[src/rtl/trace_arb_pkg.sv]
// Shared constants and types for the trace stream arbiter.
// Holds the overflow bit position and the default record/counter widths.
package trace_arb_pkg;

    localparam int OVF_BIT    = 31;
    localparam int DEF_DATA_W = 128;
    localparam int DEF_CNT_W  = 16;

    // One holding entry at the default record width.
    typedef struct packed {
        logic                  full;
        logic                  ovf;
        logic [DEF_DATA_W-1:0] data;
    } hold_entry_t;

endpackage

[src/rtl/rr_arbiter.sv]
// Combinational round-robin arbiter.
// Grants the first requester after last_grant_i, wrapping; the pointer lives in the parent.
module rr_arbiter #(
    parameter int NUM_SRC = 4,
    parameter int SRC_W   = $clog2(NUM_SRC)
) (
    input  logic [NUM_SRC-1:0] req_i,
    input  logic [SRC_W-1:0]   last_grant_i,
    output logic [NUM_SRC-1:0] grant_o,
    output logic [SRC_W-1:0]   grant_idx_o,
    output logic               any_grant_o
);

    logic [SRC_W-1:0] idx;

    always_comb begin
        grant_o     = '0;
        grant_idx_o = '0;
        any_grant_o = 1'b0;
        idx         = '0;
        // Offset 1..NUM_SRC visits every source once, ending on last_grant itself.
        for (int k = 1; k <= NUM_SRC; k++) begin
            idx = SRC_W'((int'(last_grant_i) + k) % NUM_SRC);
            if (!any_grant_o && req_i[idx]) begin
                grant_o[idx] = 1'b1;
                grant_idx_o  = idx;
                any_grant_o  = 1'b1;
            end
        end
    end

endmodule

[src/rtl/trace_stream_arbiter.sv]
// Merges NUM_SRC non-stallable trace streams onto one AXI-stream master.
// One holding register per source; overruns are dropped, counted and flagged on the next record.
module trace_stream_arbiter
    import trace_arb_pkg::*;
#(
    parameter int NUM_SRC = 4,
    parameter int DATA_W  = DEF_DATA_W,
    parameter int CNT_W   = DEF_CNT_W,
    parameter int SRC_W   = $clog2(NUM_SRC)
) (
    input  logic                      aclk,
    input  logic                      aresetn,
    input  logic [NUM_SRC-1:0]        s_axis_tvalid,
    output logic [NUM_SRC-1:0]        s_axis_tready,
    input  logic [NUM_SRC*DATA_W-1:0] s_axis_tdata,
    output logic                      m_axis_tvalid,
    input  logic                      m_axis_tready,
    output logic [DATA_W-1:0]         m_axis_tdata,
    output logic [SRC_W-1:0]          m_axis_tdest,
    output logic [NUM_SRC*CNT_W-1:0]  drop_count,
    input  logic                      clear_counts
);

    logic                 out_free;
    logic [NUM_SRC-1:0]   full_vec;
    logic [NUM_SRC-1:0]   ovf_vec;
    logic [NUM_SRC-1:0]   grant_oh;
    logic [NUM_SRC-1:0]   drain;
    logic [DATA_W-1:0]    hold_data [NUM_SRC];
    logic [SRC_W-1:0]     grant_idx;
    logic                 any_grant;

    logic                 tvalid_q;
    logic [DATA_W-1:0]    tdata_q;
    logic [DATA_W-1:0]    tdata_d;
    logic [SRC_W-1:0]     tdest_q;
    logic [SRC_W-1:0]     last_grant_q;

    assign s_axis_tready = '1;
    assign out_free      = !tvalid_q || m_axis_tready;
    assign drain         = grant_oh & {NUM_SRC{out_free}};

    rr_arbiter #(
        .NUM_SRC (NUM_SRC),
        .SRC_W   (SRC_W)
    ) u_rr (
        .req_i        (full_vec),
        .last_grant_i (last_grant_q),
        .grant_o      (grant_oh),
        .grant_idx_o  (grant_idx),
        .any_grant_o  (any_grant)
    );

    for (genvar gi = 0; gi < NUM_SRC; gi++) begin : g_src
        logic              full_q, full_d;
        logic              ovf_q, ovf_d;
        logic              pend_q, pend_d;
        logic              capture, drop;
        logic [DATA_W-1:0] data_q, data_d;
        logic [CNT_W-1:0]  cnt_q, cnt_d;

        // Draining frees the slot in the same cycle, so a full-rate single source never drops.
        assign capture = s_axis_tvalid[gi] && (!full_q || drain[gi]);
        assign drop    = s_axis_tvalid[gi] && full_q && !drain[gi];

        always_comb begin
            full_d = full_q;
            ovf_d  = ovf_q;
            pend_d = pend_q;
            data_d = data_q;
            cnt_d  = cnt_q;
            if (capture) begin
                full_d = 1'b1;
                ovf_d  = pend_q;
                pend_d = 1'b0;
                data_d = s_axis_tdata[gi*DATA_W +: DATA_W];
            end else if (drain[gi]) begin
                full_d = 1'b0;
            end
            if (drop) begin
                pend_d = 1'b1;
                if (cnt_q != '1) begin
                    cnt_d = cnt_q + CNT_W'(1);
                end
            end
            if (clear_counts) begin
                cnt_d = '0;
            end
        end

        always_ff @(posedge aclk) begin
            if (!aresetn) begin
                full_q <= 1'b0;
                ovf_q  <= 1'b0;
                pend_q <= 1'b0;
                data_q <= '0;
                cnt_q  <= '0;
            end else begin
                full_q <= full_d;
                ovf_q  <= ovf_d;
                pend_q <= pend_d;
                data_q <= data_d;
                cnt_q  <= cnt_d;
            end
        end

        assign full_vec[gi]                    = full_q;
        assign ovf_vec[gi]                     = ovf_q;
        assign hold_data[gi]                   = data_q;
        assign drop_count[gi*CNT_W +: CNT_W]   = cnt_q;
    end

    always_comb begin
        tdata_d          = hold_data[grant_idx];
        tdata_d[OVF_BIT] = tdata_d[OVF_BIT] | ovf_vec[grant_idx];
    end

    always_ff @(posedge aclk) begin
        if (!aresetn) begin
            tvalid_q     <= 1'b0;
            tdata_q      <= '0;
            tdest_q      <= '0;
            last_grant_q <= SRC_W'(NUM_SRC - 1);
        end else if (out_free) begin
            if (any_grant) begin
                tvalid_q     <= 1'b1;
                tdata_q      <= tdata_d;
                tdest_q      <= grant_idx;
                last_grant_q <= grant_idx;
            end else begin
                tvalid_q <= 1'b0;
            end
        end
    end

    assign m_axis_tvalid = tvalid_q;
    assign m_axis_tdata  = tdata_q;
    assign m_axis_tdest  = tdest_q;

endmodule

[config.mk]
export PLATFORM = asap7
export DESIGN_NAME = trace_stream_arbiter
export DESIGN_NICKNAME = d
export VERILOG_FILES = /design/src/rtl/trace_arb_pkg.sv /design/src/rtl/rr_arbiter.sv /design/src/rtl/trace_stream_arbiter.sv
export SDC_FILE = /design/constraint.sdc
export NUM_CORES = 2
export LEC_CHECK = 0
export ABC_AREA = 1
export BUFFER_PORTS_ARGS = -buffer_cell BUFx2_ASAP7_75t_R
export CAP_MARGIN = 40
export CORE_ASPECT_RATIO = 2
export CORE_UTILIZATION = 58
export CORNER = TC
export CTS_CLUSTER_SIZE = 16
export DETAILED_ROUTE_END_ITERATION = 12
export GPL_ROUTABILITY_DRIVEN = 0
export HOLD_SLACK_MARGIN = 6.0
export PLACE_DENSITY_LB_ADDON = 0.3
export SYNTH_ARGS = -nofsm -noshare
export SYNTH_HDL_FRONTEND = slang
export SYNTH_SLANG_ARGS = --single-unit
[constraint.sdc]
# times in ps, capacitances in fF
create_clock -name aclk -period 515 [get_ports aclk]
set_input_delay 103 -clock aclk [delete_from_list [all_inputs] [get_ports aclk]]
set_output_delay 103 -clock aclk [all_outputs]
set_load 2 [all_outputs]
======== After elaboration in Yosys (flattened, before gate mapping) ========
Cells that the tools add are included.
cells by class
  equality and inequality tests ........... 4
  $lt $le $gt $ge ......................... 10
  bitwise logic cells ..................... 7
  muxes and demuxes ....................... 50
  $add $sub $neg .......................... 8
  reduce and logical (&&, ||, !) cells .... 50
operators with widths
  cell                   number
  $bmux 128 s2           1
  $mux 128               2
  $add 16x1->16 const B  4
  $ne 16x16->1 const B   4
  $mux 1                 30
  $logic_and 1x1->1      19
  $mux 4                 4
  $reduce_bool 2->1      8
  $lt 2x3->1 const B     5
  $logic_not 1->1        12
  $or 4x4->4             3
  $bmux 1 s2             5
  $reduce_and 2->1       5
  $demux 1 s2            4
  $ge 2x1->1 const B     4
  $mux 2                 4
  $logic_or 1x1->1       5
  $add 2x1->2 const B    2
  $add 2x2->2 const B    2
  $and 4x4->4            1
  $ge 3x3->1 const B     1
  $not 2->3              1
  $reduce_or 2->1        1
  $not 1->1              1
  $or 1x1->1             1
storage, ports and cells
  register bits ........................... 721
  output and inout port bits .............. 199
  word-level logic and storage cells ...... 153

======== Logic depth before layout (Yosys ltp) ========
  word-level depth ........................ 18
  mapped depth ............................ 16
  gate-level depth less buffers ........... 14

======== By module ========
A second synthesis with hierarchy kept.
second synthesis, totals
  cell total of the unflattened synthesis .. 3730
  area, all modules ....................... 490.894 µm²
modules (own cells, without submodules)
  module                cells each  instances  area each (µm²)
  trace_stream_arbiter  3646        1          481.913
  rr_arbiter            84          1          8.981

======== Worst setup path after synthesis ========
OpenSTA, ideal clock, no wires.
  path kind ............................... reg2reg
  start point ............................. register g_src[2].full_q
  end point ............................... register tdata_q[101] (netlist: m_axis_tdata[101])
  library setup time ...................... 21.5 ps
  data required time ...................... 493.5 ps
  stages on the path, launching flop included .. 14
  slack ................................... 105.0 ps
  arrival time ............................ 388.5 ps
  clock period less this slack ............ 410.0 ps
  path through ............................ DFFHQNx1 INVx1 NAND2x1 NAND2x1 OAI21x1 NAND3x2 INVx2 AO21x2 NOR2x2 NAND2x2 BUFx3 BUFx4f OR3x1 AOI21x1
between the ends
  longest elaborated chain between the ends .. 16
  elaborated cells between the ends (all ways) .. 27
  those cells by class .................... 19 x mux; 1 x bitwise; 7 x reduce/logical
ends and longest elaborated chain
  element                                       RTL line                     source
  start, declared                               trace_stream_arbiter.sv:55   logic full_q, full_d;
  start signal, assigned                        trace_stream_arbiter.sv:99   full_q <= full_d;
  $bmux 1 s2                                    rr_arbiter.sv:24             if (!any_grant_o && req_i[idx]) begin
  $mux 1 (implied by the code)                  rr_arbiter.sv:24
  $mux 1                                        rr_arbiter.sv:24
  $logic_not 1->1                               rr_arbiter.sv:24
  $logic_and 1x1->1                             rr_arbiter.sv:24
  $mux 1                                        rr_arbiter.sv:24
  $logic_not 1->1                               rr_arbiter.sv:24
  $logic_and 1x1->1                             rr_arbiter.sv:24
  $mux 1                                        rr_arbiter.sv:24
  $logic_not 1->1                               rr_arbiter.sv:24
  $logic_and 1x1->1                             rr_arbiter.sv:24
  $mux 2                                        rr_arbiter.sv:24
  $not 2->3 (implied by the code)               trace_stream_arbiter.sv:114  tdata_d = hold_data[grant_idx];
  $bmux 128 s2                                  trace_stream_arbiter.sv:114
  $mux 128 (implied by the code) (2 in series)  trace_stream_arbiter.sv:114
  end signal, assigned                          trace_stream_arbiter.sv:127  tdata_q <= tdata_d;
  end, declared                                 trace_stream_arbiter.sv:34   logic [DATA_W-1:0] tdata_q;
Parallel ways exist; a longest one is shown, timed or not. The select of a mux whose other input is x is not followed.
A chain may end at the register's enable or synchronous reset.

======== Worst setup path after layout ========
  start point ............................. register g_src[2].full_q
  end point ............................... register g_src[3].data_q[45]
between the ends
  longest elaborated chain between the ends .. 15
  elaborated cells between the ends (all ways) .. 27
  those cells by class .................... 15 x mux; 4 x bitwise; 8 x reduce/logical
ends and longest elaborated chain
  element                       RTL line                     source
  $bmux 1 s2                    rr_arbiter.sv:24
  $mux 1 (implied by the code)  rr_arbiter.sv:24
  $mux 1                        rr_arbiter.sv:24
  $logic_not 1->1               rr_arbiter.sv:24
  $logic_and 1x1->1             rr_arbiter.sv:24
  $mux 1                        rr_arbiter.sv:24
  $logic_not 1->1               rr_arbiter.sv:24
  $logic_and 1x1->1             rr_arbiter.sv:24
  $mux 1                        rr_arbiter.sv:24
  $logic_not 1->1               rr_arbiter.sv:24
  $logic_and 1x1->1             rr_arbiter.sv:24
  $mux 4 *                      rr_arbiter.sv:24
  $and 4x4->4 *                 trace_stream_arbiter.sv:41   assign drain = grant_oh & {NUM_SRC{out_free}};
  $logic_or 1x1->1 *            trace_stream_arbiter.sv:63   assign capture = s_axis_tvalid[gi] && (!full_q || drain[gi]);
  $logic_and 1x1->1 *           trace_stream_arbiter.sv:63
  end signal, assigned          trace_stream_arbiter.sv:102  data_q <= data_d;
  end, declared                 trace_stream_arbiter.sv:59   logic [DATA_W-1:0] data_q, data_d;
Mark *: on every way between the ends. The rest lies on a longest branch, timed or not. The select of a mux whose other input is x is not followed.

==> metrics.cfg <==
[timing]
max-slew-margin-rel_pct = 23.26
holdWs_ps = 28.82
maxSlewViolCount = 0
setup_viol = 29
clock_skew_ps = 12.84
worst_slew_pin_slew_ps = 245.6
fmax_mhz = 1906
final.min_clock_period_ps = 524.7
hold_viol = 0
fin_ws_ps = -9.680
finalCritPeriodShare_pct = 101.9

[cells_and_area]
final_core_util_pct = 65.95
fillers = 5058
fin_nets = 5715
diodes = 0
area_delta_synth_final_pct = 13.13
fin_cells = 5524
postLayoutCellArea_sq_um = 639.5
drive_gt1_share_pct = 26.36

[global_route]
grt_first_pass_wirelength_mm = 21.22
grt_max_degree = 132
overflow = 0
grt.total_usage_pct = 15.20
grt_pass1_vias = 37293

[cts]
numCtsBuffers = 51
htree_levels = 2
postCtsHoldBufs = 0
cts_tree = built
cts-root-buf = BUFx16f
clk_latency_ps = 95
cts_buffer_depth = 3
cts_sinks = 721
clkSlewWorstSetupHoldPaths_ps = 15

[worst_setup_path]
crit_path_end_kind = flop
cp_common_cell = NAND2x1
worstPathRequired_ps = 588
path_cells = INVx2, NAND2x1, NAND2x1, NAND2x1, NAND2x1, NAND2x2, BUFx3, NOR2x1, OAI21x1, NAND2x1, NAND2x2, BUFx24, AND2x4, NOR2x1
cp.arrival_ps = 598
slowest_delay_ps = 74
cp_slowest_cell = DFFHQNx2
crit_fanout = 83
startpoint_type = flop
path_class = reg2reg

[detailed_routing]
wl_per_cell_um = 2.580
dr_wl_m4_mm = 2.035
drtIter0Drc = 498
topRoutingLayerUsed = M6
dr.pass1.iters = 4
route.m3.wl_mm = 7.091
vias = 40021
vias_per_cell = 7.245
ant_nets = 0
wirelength_mm = 14.25
m2_length_mm = 4.689
drc_errors = 0

[logic_synthesis]
yosys-top-cells-count = 721 x DFFHQNx1, 675 x NOR2x1, 655 x INVx1
yosysMostFrequentCell = DFFHQNx1
synth_area_per_cell_sq_um = 0.1222
ys_ff_latch = 721
ys_seq_area_share_pct = 37.19
yosysUniqueCellTypes = 35
synth_top_area_share_pct = 37.19
synthCells = 4626
synthFlopType = DFFHQNx1
synthesis.area_sq_um = 565.3
synth_area_leader_cell = DFFHQNx1
synthArstFlopShare_pct = 0
synth_area_leaders = DFFHQNx1 37%, AOI21x1 12%, OAI21x1 12%, NOR2x1 10%, AND2x2 5.8%
yosys_warnings = 1

[placement]
dp_slack_ps = 18.35
dpl.hpwl_mm = 10.34
port_buffers = 714
dp_cells = 5454
placed_cell_area_sq_um = 614.5

[power]
p_per_area_nw_per_um2 = 12750
p_leak_nw = 522.0
ir_drop_uv = 11640

[floorplanning]
row_count = 163
dieWidth_um = 24.07
dieArea_sq_um = 1111
ios = 719
die_h_um = 46.15
initial_core_util_pct = 58.30
core_area_sq_um = 969.6

[status]
violations = negative setup slack
status = finished, violations left

[min_path]
min_path_type = in2reg

[run]
max_cap_violations = 0

-- registers in the layout, indices dropped and copies added, names as in the netlist, 2 cells and up --
register	count
g_src.cnt_q	64
g_src.data_q	512
g_src.full_q	4
g_src.ovf_q	4
g_src.pend_q	4
last_grant_q	2
m_axis_tdata	128
m_axis_tdest	2
-- per-stage QoR --
stage	power [W]	TNS (ps)
floorplan	0.005902	0
global placement	0.006541	0
detailed placement	0.006572	0
CTS	0.008116	0
global route	0.008408	-203.4
finish	0.008156	-150.0
-- final timing paths --
path / to / startpoint / slack [ps] / depth (start not counted)
max reg2reg: g_src[3].data_q[45] / g_src[2].full_q / -10 / 14
max: g_src[3].data_q[45] / g_src[2].full_q / -10 / 14
min reg2reg: g_src[0].cnt_q[15] / g_src[0].cnt_q[15] / 55 / 1
min: g_src[0].data_q[5] / s_axis_tdata[5] / 29 / 3
-- critical path: cells and delay by family (launching register included) --
kind,cells,cell delay [ps]
AOI/OAI and AO/OA,1,18
buffers and inverters,3,94
DFF,1,74
and+or+nand+nor,10,257
-- what timing repair did --
action,in CTS,in global routing
resized for setup,0,18
endpoints found under the setup margin,0,175
setup buffers,0,12
-- final cells by class --
type | count | area (sq um) | share of cell area, %
multi-input combinational | 2913 | 299.4 | 46.81
sequential | 721 | 210.3 | 32.88
timing repair buffer | 839 | 68.06 | 10.64
inverter | 665 | 29.51 | 4.615
clock buffer | 52 | 21.80 | 3.408
tap | 326 | 9.506 | 1.487
clock inverter | 4 | 0.8165 | 0.1277
tie | 4 | 0.1750 | 0.02736
-- power by group --
| part | internal [W] | switching [W] | total (W) |
|---|---|---|---|
| logic | 0.00162 | 0.00264 | 0.00426 |
| clock network | 0.000967 | 0.000609 | 0.00158 |
| registers | 0.00215 | 0.000168 | 0.00232 |
| total | 0.00474 | 0.00342 | 0.00816 |
-- layout by cell type (no fill, tap or decap), drive strengths merged, types with 4 or more instances in the layout --
cell    count
AOI211      4
OAI21     564
OR3       104
NAND2     297
AO21       58
AOI21     589
XOR2       57
NAND3      54
NOR2      677
AND2      375
BUF       891
AND3      119
NOR3        4
OA21        6
INV       668
DFFHQN    721
TIEHI       4
-- kinds of logic after synthesis --
family | share of synthesized area, %
simple gates | 26.17
compound gates | 25.00
buf+inv | 9.985
flops | 37.19
xor+xnor | 1.646
other cells | 0.007738
-- routing by layer --
layer | GRT usage, % | vias up
M1 | - | 15533
M5 | 2.989 | 4
M6 | 0 | 0
M4 | 5.409 | 355
M3 | 32.07 | 2622
M2 | 33.41 | 21507
M7 | 0 | -
Power figures use the tool's default switching activity.
